$ cat src/rtl/mpu_isa_pkg.sv
// MPU instruction-set definitions shared by the instruction encoder and decoder:
// field positions, opcodes, matrix geometry and the packed instruction word.
package mpu_isa_pkg;

  localparam int OP_MSB   = 31;
  localparam int OP_LSB   = 28;
  localparam int ID_MSB   = 27;
  localparam int ID_LSB   = 26;
  localparam int ROW_MSB  = 25;
  localparam int ROW_LSB  = 23;
  localparam int COL_MSB  = 22;
  localparam int COL_LSB  = 20;
  localparam int VAL_MSB  = 19;
  localparam int VAL_LSB  = 4;
  localparam int RSVD_MSB = 3;
  localparam int RSVD_LSB = 0;

  localparam logic [3:0] OP_NOP   = 4'h0;
  localparam logic [3:0] OP_WRITE = 4'h1;
  localparam logic [3:0] OP_READ  = 4'h2;
  localparam logic [3:0] OP_MAC   = 4'h3;

  localparam int MAT_DIM   = 5;
  localparam int MAT_ELEMS = MAT_DIM * MAT_DIM;

  typedef struct packed {
    logic [OP_MSB:OP_LSB]     op;
    logic [ID_MSB:ID_LSB]     id;
    logic [ROW_MSB:ROW_LSB]   row;
    logic [COL_MSB:COL_LSB]   col;
    logic [VAL_MSB:VAL_LSB]   values;
    logic [RSVD_MSB:RSVD_LSB] rsvd;
  } instr_t;

endpackage

$ cat src/rtl/instr_encoder_if.sv
// Host <-> encoder channels: command request, element stream and outgoing
// instruction words, each with its own valid/ready handshake.
interface instr_encoder_if;
  logic        req_valid;
  logic        req_ready;
  logic [3:0]  req_op;
  logic [1:0]  req_id;
  logic [2:0]  req_row;
  logic [2:0]  req_col;
  logic [4:0]  req_len;
  logic [15:0] req_values;
  logic        elem_valid;
  logic        elem_ready;
  logic [7:0]  elem_data;
  logic        ins_valid;
  logic        ins_ready;
  logic [31:0] ins_word;

  modport master (
    output req_valid, req_op, req_id, req_row, req_col, req_len, req_values,
    output elem_valid, elem_data, ins_ready,
    input  req_ready, elem_ready, ins_valid, ins_word
  );

  modport slave (
    input  req_valid, req_op, req_id, req_row, req_col, req_len, req_values,
    input  elem_valid, elem_data, ins_ready,
    output req_ready, elem_ready, ins_valid, ins_word
  );
endinterface

$ cat src/rtl/instr_pack.sv
// Combinational packer of instruction fields into a 32-bit MPU word.
// INSTR_PARITY_EN: bit 0 carries even parity over the word; otherwise bits 3:0 are zero.
module instr_pack
  import mpu_isa_pkg::*;
(
  input  logic [3:0]  op,
  input  logic [1:0]  id,
  input  logic [2:0]  row,
  input  logic [2:0]  col,
  input  logic [15:0] values,
  output logic [31:0] word
);

  instr_t fields;

  // NOTE: every combinational output gets a full default first so no path can infer a latch.
  always_comb begin
    fields        = '0;
    fields.op     = op;
    fields.id     = id;
    fields.row    = row;
    fields.col    = col;
    fields.values = values;
    word          = fields;
`ifdef INSTR_PARITY_EN
    word[RSVD_LSB] = ^word[31:1];
`endif
  end

endmodule

$ cat src/rtl/instr_encoder.sv
// Host-side MPU instruction builder: single-word commands plus burst writes that pack
// two element bytes per word while walking row/col across the matrix. Parity: INSTR_PARITY_EN.
module instr_encoder
  import mpu_isa_pkg::*;
(
  input  logic            clk,
  input  logic            rst_n,
  instr_encoder_if.slave  bus,
  output logic            busy,
  output logic            err
);

  typedef enum logic [1:0] {ST_IDLE, ST_GATHER_HI, ST_GATHER_LO, ST_EMIT} state_t;

  localparam logic [4:0] DIM5   = 5'(MAT_DIM);
  localparam logic [6:0] ELEMS7 = 7'(MAT_ELEMS);

  state_t      state;
  logic [3:0]  op_q;
  logic [1:0]  id_q;
  logic [2:0]  row_q;
  logic [2:0]  col_q;
  logic [7:0]  hi_q;
  logic [4:0]  rem_q;

  logic [3:0]  pk_op;
  logic [1:0]  pk_id;
  logic [2:0]  pk_row;
  logic [2:0]  pk_col;
  logic [15:0] pk_values;
  logic [31:0] word_next;
  logic [6:0]  p_end;
  logic        req_legal;
  logic [4:0]  col_sum;

  assign bus.req_ready  = (state == ST_IDLE);
  assign bus.elem_ready = (state == ST_GATHER_HI) || (state == ST_GATHER_LO);

  // Burst fits only if its last element still lies inside the matrix.
  assign p_end = 7'(bus.req_col) + 7'(bus.req_row) * 7'(MAT_DIM) + 7'(bus.req_len);

  always_comb begin
    req_legal = ({2'b00, bus.req_row} < DIM5) && ({2'b00, bus.req_col} < DIM5);
    if (bus.req_op == OP_WRITE)
      req_legal = req_legal && (bus.req_len != 5'd0) && (7'(bus.req_len) <= ELEMS7) &&
                  (p_end <= ELEMS7);
  end

  // Word contents are formed from whatever completes it this cycle, then registered.
  always_comb begin
    pk_op     = op_q;
    pk_id     = id_q;
    pk_row    = row_q;
    pk_col    = col_q;
    pk_values = {hi_q, bus.elem_data};
    case (state)
      ST_IDLE: begin
        pk_op     = bus.req_op;
        pk_id     = bus.req_id;
        pk_row    = bus.req_row;
        pk_col    = bus.req_col;
        pk_values = bus.req_values;
      end
      ST_GATHER_HI: pk_values = {bus.elem_data, 8'h00};
      default: ;
    endcase
  end

  instr_pack u_pack (
    .op     (pk_op),
    .id     (pk_id),
    .row    (pk_row),
    .col    (pk_col),
    .values (pk_values),
    .word   (word_next)
  );

  assign col_sum = {2'b00, col_q} + 5'd2;

  // NOTE: all state below is sequential and updated with non-blocking assignments only.
  always_ff @(posedge clk or negedge rst_n) begin
    if (!rst_n) begin
      state         <= ST_IDLE;
      op_q          <= '0;
      id_q          <= '0;
      row_q         <= '0;
      col_q         <= '0;
      hi_q          <= '0;
      rem_q         <= '0;
      bus.ins_valid <= 1'b0;
      bus.ins_word  <= '0;
      busy          <= 1'b0;
      err           <= 1'b0;
    end else begin
      err <= 1'b0;
      case (state)
        ST_IDLE: begin
          if (bus.req_valid) begin
            if (!req_legal) begin
              err <= 1'b1;
            end else begin
              op_q  <= bus.req_op;
              id_q  <= bus.req_id;
              row_q <= bus.req_row;
              col_q <= bus.req_col;
              busy  <= 1'b1;
              if (bus.req_op == OP_WRITE) begin
                rem_q <= bus.req_len;
                state <= ST_GATHER_HI;
              end else begin
                rem_q         <= '0;
                bus.ins_word  <= word_next;
                bus.ins_valid <= 1'b1;
                state         <= ST_EMIT;
              end
            end
          end
        end
        ST_GATHER_HI: begin
          if (bus.elem_valid) begin
            hi_q  <= bus.elem_data;
            rem_q <= rem_q - 5'd1;
            if (rem_q == 5'd1) begin
              bus.ins_word  <= word_next;
              bus.ins_valid <= 1'b1;
              state         <= ST_EMIT;
            end else begin
              state <= ST_GATHER_LO;
            end
          end
        end
        ST_GATHER_LO: begin
          if (bus.elem_valid) begin
            rem_q         <= rem_q - 5'd1;
            bus.ins_word  <= word_next;
            bus.ins_valid <= 1'b1;
            state         <= ST_EMIT;
          end
        end
        ST_EMIT: begin
          if (bus.ins_ready) begin
            bus.ins_valid <= 1'b0;
            if (col_sum >= DIM5) begin
              col_q <= 3'(col_sum - DIM5);
              row_q <= row_q + 3'd1;
            end else begin
              col_q <= col_sum[2:0];
            end
            if (rem_q != 5'd0) begin
              state <= ST_GATHER_HI;
            end else begin
              state <= ST_IDLE;
              busy  <= 1'b0;
            end
          end
        end
        default: state <= ST_IDLE;
      endcase
    end
  end

endmodule

$ cat src/flat_wrapper.sv
// flat-port wrapper written by rule: the top's interface ports become plain ports
module instr_encoder_flat import mpu_isa_pkg::*;
  (clk, rst_n, busy, err, bus_req_valid, bus_req_op, bus_req_id, bus_req_row, bus_req_col, bus_req_len, bus_req_values, bus_elem_valid, bus_elem_data, bus_ins_ready, bus_req_ready, bus_elem_ready, bus_ins_valid, bus_ins_word);
  instr_encoder_if bus_i ();
  input  logic clk;
  input  logic rst_n;
  output logic busy;
  output logic err;
  input wire logic [$bits(bus_i.req_valid)-1:0] bus_req_valid;
  input wire logic [$bits(bus_i.req_op)-1:0] bus_req_op;
  input wire logic [$bits(bus_i.req_id)-1:0] bus_req_id;
  input wire logic [$bits(bus_i.req_row)-1:0] bus_req_row;
  input wire logic [$bits(bus_i.req_col)-1:0] bus_req_col;
  input wire logic [$bits(bus_i.req_len)-1:0] bus_req_len;
  input wire logic [$bits(bus_i.req_values)-1:0] bus_req_values;
  input wire logic [$bits(bus_i.elem_valid)-1:0] bus_elem_valid;
  input wire logic [$bits(bus_i.elem_data)-1:0] bus_elem_data;
  input wire logic [$bits(bus_i.ins_ready)-1:0] bus_ins_ready;
  output wire logic [$bits(bus_i.req_ready)-1:0] bus_req_ready;
  output wire logic [$bits(bus_i.elem_ready)-1:0] bus_elem_ready;
  output wire logic [$bits(bus_i.ins_valid)-1:0] bus_ins_valid;
  output wire logic [$bits(bus_i.ins_word)-1:0] bus_ins_word;
  assign bus_i.req_valid = bus_req_valid;
  assign bus_i.req_op = bus_req_op;
  assign bus_i.req_id = bus_req_id;
  assign bus_i.req_row = bus_req_row;
  assign bus_i.req_col = bus_req_col;
  assign bus_i.req_len = bus_req_len;
  assign bus_i.req_values = bus_req_values;
  assign bus_i.elem_valid = bus_elem_valid;
  assign bus_i.elem_data = bus_elem_data;
  assign bus_i.ins_ready = bus_ins_ready;
  assign bus_req_ready = bus_i.req_ready;
  assign bus_elem_ready = bus_i.elem_ready;
  assign bus_ins_valid = bus_i.ins_valid;
  assign bus_ins_word = bus_i.ins_word;
  instr_encoder u_core (.clk(clk), .rst_n(rst_n), .bus(bus_i), .busy(busy), .err(err));
endmodule
$ cat config.mk
export PLATFORM = ihp-sg13g2
export DESIGN_NAME = instr_encoder_flat
export DESIGN_NICKNAME = d
export VERILOG_FILES = /design/src/rtl/mpu_isa_pkg.sv /design/src/rtl/instr_encoder_if.sv /design/src/rtl/instr_pack.sv /design/src/rtl/instr_encoder.sv /design/src/flat_wrapper.sv
export SDC_FILE = /design/constraint.sdc
export NUM_CORES = 1
export LEC_CHECK = 0
export ABC_CLOCK_PERIOD_IN_PS = 1480
export BUFFER_PORTS_ARGS = -buffer_cell sg13g2_buf_2
export CAP_MARGIN = 40
export CORE_ASPECT_RATIO = 0.7
export CORE_MARGIN = 20
export CORE_UTILIZATION = 52
export CTS_BUF_LIST = sg13g2_buf_8
export DETAILED_ROUTE_END_ITERATION = 8
export PLACE_DENSITY = 0.76
export SYNTH_ARGS = -nofsm -noshare
export SYNTH_HDL_FRONTEND = slang
export SYNTH_SLANG_ARGS = --single-unit
$ cat constraint.sdc
create_clock -name clk -period 1.48 [get_ports clk]
set_input_delay 0 -clock clk [delete_from_list [all_inputs] [get_ports clk]]
set_output_delay 0 -clock clk [all_outputs]
set_load 0.005 [all_outputs]
==> metrics.txt, run 1 <==
Finish-stage setup viols 0; clock group share of total power 0.178; antenna-violating nets left 0; Filler Cells Inserted 542; Clock transition at path regs 0.03 ns; Reg2Reg Setup Slack 0.12 ns; H-tree depth 4; Peak VDD IR 0.0115 V; Worst setup SP type register; Reg2Reg Depth 7; FMAX 735 MHz; Rel. slew slack 0.871; Hold Vio Cnt, Final 0; DR iter-0 viols around 150; DRC violations left 0; Die Area 22,300 sq um; 1st-pass router iterations 4; via count 2,983; clock tree buffer depth 2; fin util 0.677; vias per inst approximately 6.1; Tcrit/Tclk final 0.919; switch share 0.265; drt wl/cell 26.9 um; CTS root buf buf_8; Die W 170 um; fin nets 535; WP data required 1.58 ns; GPL Wtd Cong 0.535; initial antenna violation count 0; drt total wl 13,300 um; worst slew pin tran 0.323 ns; setup TNS 0 ns; Worst setup EP type register; critical path fanouts, max 8; fraction of layout cells with a size suffix above 1 0.258; hpwl dp approximately 11,000 um; n_taps 0; Comb pwr share 0.347; CTS tree done; Arr. time, crit path 1.46 ns; Final Cell Area between 7000 and 8000 sq um; unrepaired setup endpoints after global routing no; post-synth cell types 39; register bit total from synthesis 58; setup slack at placement -0.0626 ns; antenna cells 0; RR Startpoint u_core.state[1]; violated checks max-fanout violations; GRT Total Usage 0.0817; input/output buffers 78; status finished with violations; Initial Utilization 0.548; Seq/Total Area, Yosys 0.460; Rows 23; later-pin clock latency in the skew report between 0.2 and 0.25 ns; Multi-input gate area 2930 sq um; Clock Sink Count 58; Ports 83; Layout Area Growth over Synthesis 23.6%; Reg power frac 0.475; chip height approximately 130 um; max-slew violations 0; final hold slack 0.00556 ns; internal power 5.42 mW; critical path class register to register; synthesized area per cell ~17 sq um; Cell Area, Placed ~7000 sq um; GRT Residual Overflow 0; Pwr Density a little under 1000 nW/um^2; PnR worst setup slack 0.120 ns; ys flop type dfrbpq_1; CTS Buf Count 17; Synth Cell Area ~6200 sq um; Psw 1.96 mW; r2r endpoint u_core.bus.ins_word[16]; max-fanout violation count 1; Reg area 2840 sq um; largest net degree at the start of global routing 17; Synth Instances 356; Ys Warns 1; core area 11,300 sq um; Leakage ~280 nW; Hold Crit Class input pin to asynchronous set/reset pin; number of global-route vias before repair 3,206; post-layout min period ~1.4 ns; first-pass GRT wire length 20,600 um; clock skew 0.00614 ns; number of max-cap violations 0
==> cell usage after synthesis (2+ instances only) <==
cell / n / area [sq um]
nand3_1: 7 / 63.5
nor2b_2: 2 / 25.4
nand3b_1: 3 / 38.1
a21o_1: 5 / 63.5
nor2b_1: 13 / 118
nand4_1: 2 / 21.8
mux2_1: 44 / 798
and4_2: 2 / 32.7
mux2_2: 10 / 200
inv_1: 17 / 92.5
o21ai_1: 53 / 481
nand2_2: 2 / 21.8
or2_1: 4 / 36.3
nor3_1: 3 / 27.2
nor2_1: 11 / 79.8
xnor2_1: 3 / 43.5
and2_1: 6 / 54.4
buf_8: 5 / 118
a21oi_1: 26 / 236
nor4_1: 2 / 21.8
buf_1: 16 / 116
nand2_1: 26 / 189
a22oi_1: 15 / 163
dfrbpq_1: 58 / 2840
xor2_1: 4 / 58.1
nand2b_1: 4 / 36.3
==> cell type report <==
| cell class | count | share of cell area |
|---|---|---|
| Sequential cell | 58 | 0.373 |
| Tie cell | 4 | 0.00381 |
| Multi-Input combinational cell | 255 | 0.384 |
| Clock buffer | 17 | 0.0526 |
| Timing Repair Buffer | 135 | 0.169 |
| Inverter | 18 | 0.0136 |
| Clock inverter | 6 | 0.00428 |
==> worst max path at each step <==
stage	start	to	cells after the start
global route	u_core.state[1]	u_core.bus.ins_word[16]	7
floorplan	bus_req_len[2]	u_core.bus.ins_word[12]	10
CTS	u_core.rem_q[3]	u_core.bus.ins_word[16]	8
global placement	bus_req_row[2]	u_core.bus.ins_word[8]	11
finish	u_core.state[1]	u_core.bus.ins_word[16]	7
detailed placement	bus_req_row[1]	u_core.bus.ins_word[12]	11
==> critical path: stages, from the launching register on <==
cell,delay [ns]
dfrbpq_1,0.22
mux2_1,0.18
nand2b_1,0.10
nand2_2,0.10
nor2b_1,0.14
nand2_2,0.16
buf_2,0.18
mux2_1,0.16
==> power by group through the flow <==
stage	Sequential, mW	Clock, mW	Combinational (mW)
detailed placement	3.52	0	2.54
floorplan	3.44	0	1.79
global route	3.57	1.39	2.83
CTS	3.51	1.33	2.57
finish	3.50	1.32	2.56
global placement	3.50	0	2.46
==> registers in the layout, summed over array words and instances, names as in the netlist <==
name,flops
u_core.bus.ins_valid,1
u_core.bus.ins_word,28
u_core.busy,1
u_core.col_q,3
u_core.err,1
u_core.hi_q,8
u_core.id_q,2
u_core.op_q,4
u_core.rem_q,5
u_core.row_q,3
u_core.state,2
==> cells in the final DEF (no fill, tap or decap), types with 2 or more instances in the layout <==
master	instances
a21o_1	5
and2_1	6
nand2_2	2
a21oi_1	26
dlygate4sd3_1	12
or2_1	4
o21ai_1	53
tielo	4
nand2b_1	4
nand3_1	7
inv_1	23
nor2b_2	2
buf_1	36
mux2_1	44
nand3b_1	3
nand2_1	26
buf_8	20
dfrbpq_1	58
xnor2_1	3
a22oi_1	15
nand4_1	2
nor2_1	11
mux2_2	10
nor2b_1	13
buf_2	84
nor3_1	3
and4_2	2
xor2_1	4
==> stage by stage <==
step | power (mW) | std cells
detailed placement | 6.06 | 458
finish | 7.38 | 493
floorplan | 5.23 | 359
CTS | 7.41 | 493
global placement | 5.96 | 458
global route | 7.79 | 493
==> routing by layer <==
metal | up-vias | track usage | routed length [um]
Metal2 | 1360 | 0.186 | 6380
Metal1 | 1563 | - | -
Metal5 | - | 0 | 0
Metal3 | 60 | 0.144 | 6540
Metal4 | 0 | 0.000609 | 342
==> logic make-up after synthesis <==
logic type / Yosys count / share of synthesized area
AO/OA/AOI/OAI: 102 / 0.160
AND/OR/NAND/NOR: 92 / 0.134
flip-flops: 58 / 0.460
multiplexers: 54 / 0.162
buffers and inverters: 42 / 0.0659
XOR/XNOR: 7 / 0.0165
other: 1 / 0.00118
==> timing repair <==
action | CTS | global route
resized for setup | 0 | 1
hold buffers | 12 | 0
setup buffers | 0 | 0
endpoints found under the setup margin | 0 | 5
endpoints found under the hold margin | 12 | 0
Note: power is estimated with default switching activity, not from simulation.
==> inputs of run 2 (changes only) <==
--- a/config.mk
+++ b/config.mk
@@ -10,10 +10,10 @@
 export CAP_MARGIN = 40
 export CORE_ASPECT_RATIO = 0.7
 export CORE_MARGIN = 20
-export CORE_UTILIZATION = 52
+export CORE_UTILIZATION = 55
 export CTS_BUF_LIST = sg13g2_buf_8
 export DETAILED_ROUTE_END_ITERATION = 8
-export PLACE_DENSITY = 0.76
+export PLACE_DENSITY = 0.92
 export SYNTH_ARGS = -nofsm -noshare
 export SYNTH_HDL_FRONTEND = slang
 export SYNTH_SLANG_ARGS = --single-unit
==> run 2 against run 1 <==
Effect of this change:
- the run still ends with max-fanout violations unresolved
- total power rose by 0.54%
- sequential cell count did not move
- setup slack got worse by 0.0064 ns
- clock power barely moved
- combinational power barely moved
- sequential share of layout area fell by 0.20 points
==> metrics.txt, run 2 (synthesis gave the netlist of run 1 again) <==
most frequent cells in the layout buf_2 (85), dfrbpq_1 (58), o21ai_1 (53); Initial Utilization 0.588 (+0.0401); core area 10,500 sq um (-6.8%); Hold Crit Class input pin to register; later-pin clock latency in the skew report 0.22 ns (about the same); Peak VDD IR 0.0197 V (+70%); Metal3 WL 6600 um (+0.89%); Die Area 21,400 sq um (-4.0%); Rows 22 (-4.3%); clock tree buffer depth 2 (unchanged); Cell Area, Placed 6980 sq um (-0.10%); worst slew pin tran 0.338 ns (+0.0148 ns); post-layout min period 1.37 ns (+0.00639 ns); 1st-pass router iterations 4 (unchanged); CTS root buf buf_8; status finished with violations; Leakage 242 nW (-15%); Largest register FFs 28 (unchanged); Ports 83 (unchanged); Pwr Density 968 nW/um^2 (about the same); Worst setup SP type register; Arr. time, crit path 1.47 ns (about the same); commonest non-fill, non-tap cell in the layout buf_2; H-tree depth 4 (unchanged); Layout Area Growth over Synthesis 24.2%; unrepaired setup endpoints after global routing no; WP data required 1.58 ns (about the same); n_taps 0 (unchanged); Clock transition at path regs 0.03 ns (about the same); Die W 167 um (-2.1%); DR iter-0 viols 182 (+21%); WL Metal2 6680 um (+4.6%); drt total wl 14,100 um (+6.4%); Hold Vio Cnt, Final 0 (unchanged); total power 7.42 mW (+0.54%); Reg power frac 0.477 (+0.002); violated checks max-fanout violations; Filler Cells Inserted 443 (-18%); via count 3,172 (+6.3%); clock skew 0.00562 ns (-0.000516 ns); input/output buffers 78 (unchanged); Most flops, register u_core.bus.ins_word; FMAX 732 MHz (-0.47%); switch share 0.271 (+0.00558); CTS Buf Count 17 (unchanged); Final Cell Area 7670 sq um (+0.55%); hpwl dp 10,800 um (+2.8%); Tcrit/Tclk final 0.923 (+0.00432); drt wl/cell 28.4 um (+5.7%); largest net degree at the start of global routing 17 (unchanged); max-fanout violation count 1 (unchanged); fraction of layout cells with a size suffix above 1 0.258 (+0.000458); number of max-cap violations 0 (unchanged); Finish-stage setup viols 0 (unchanged); max-slew violations 0 (unchanged); Largest regs u_core.bus.ins_word x28, u_core.hi_q x8, u_core.rem_q x5; Reg2Reg Setup Slack 0.11 ns (about the same); Clock Sink Count 58 (unchanged); Rel. slew slack 0.865 (-0.00589); antenna-violating nets left 0 (unchanged); CTS tree done; GPL Wtd Cong 0.560 (+4.8%); critical path fanouts, max 8 (unchanged); DRC violations left 0 (unchanged); GRT Total Usage 0.0919 (+0.0101); GRT Residual Overflow 0 (unchanged); initial antenna violation count 0 (unchanged); Psw 2.01 mW (+2.7%); Comb pwr share 0.347 (about the same); Metal4 routed WL 834 um (+140%); number of global-route vias before repair 3,238 (+1.0%); Worst setup EP type register; fin nets 538 (+0.56%); chip height 129 um (-1.9%); vias per inst 6.40 (+5.7%); antenna cells 0 (unchanged); first-pass GRT wire length 21,900 um (+6.5%); clock group share of total power 0.177 (about the same); setup TNS 0 ns (unchanged); critical path class register to register; internal power 5.41 mW (-0.22%)
run 2: final cells by class:
cell class	count	area, sq um	share of cell area
Timing Repair Buffer	138	1330	0.174
Clock inverter	6	32.7	0.00426
Tie cell	4	29.0	0.00379
Inverter	18	103	0.0135
Clock buffer	17	401	0.0523
Multi-Input combinational cell	255	2930	0.382
Sequential cell	58	2840	0.371
run 2: final timing paths:
path,start,to,cells after the start
worst max-delay path,u_core.state[0],u_core.bus.ins_word[11],7
worst min-delay path,bus_elem_data[3],u_core.hi_q[3],2
worst max register to register,u_core.state[0],u_core.bus.ins_word[11],7
worst min register to register,u_core.row_q[2],u_core.row_q[2],2
max in group asynchronous,rst_n,u_core.id_q[0],4
min in group asynchronous,rst_n,u_core.op_q[2],2
run 2: stage by stage:
stage / util / setup slack, ns / instances / hold WS (ns)
after floorplan: - / 0.149 / 359 / 0.0865
after global placement: 0.665 / 0.0207 / 458 / 0.197
after detailed placement: 0.665 / -0.0926 / 458 / 0.197
after CTS: 0.728 / 0.0954 / 495 / 0.00283
after global routing: 0.730 / 0.0173 / 496 / 0.00787
final: 0.730 / 0.114 / 496 / 0.0172
run 2: power by group through the flow:
stage | logic (mW) | clock network (mW) | registers (mW)
floorplan | 1.79 | 0 | 3.44
global placement | 2.41 | 0 | 3.51
detailed placement | 2.50 | 0 | 3.54
CTS | 2.55 | 1.33 | 3.53
global route | 2.81 | 1.39 | 3.60
finish | 2.57 | 1.31 | 3.53
run 2: routing by layer:
layer | track usage | share of wire | vias up
Metal1 | - | - | 1565
Metal5 | 0 | 0 | -
Metal3 | 0.147 | 0.47 | 164
Metal4 | 0.00310 | 0.059 | 0
Metal2 | 0.229 | 0.47 | 1443
run 2: critical path: stages (launching register included):
cell,delay (ns)
dfrbpq_1,0.22
or2_1,0.20
inv_4,0.09
o21ai_1,0.10
a21o_2,0.18
nand2_2,0.09
buf_2,0.18
mux2_1,0.19
run 2: repair_timing:
item / 4_1_cts / 5_1_grt
endpoints found under the hold margin: 14 / 1
setup buffers: 0 / 0
gates resized for setup: 0 / 1
hold buffers: 14 / 1
setup endpoints to repair: 0 / 9
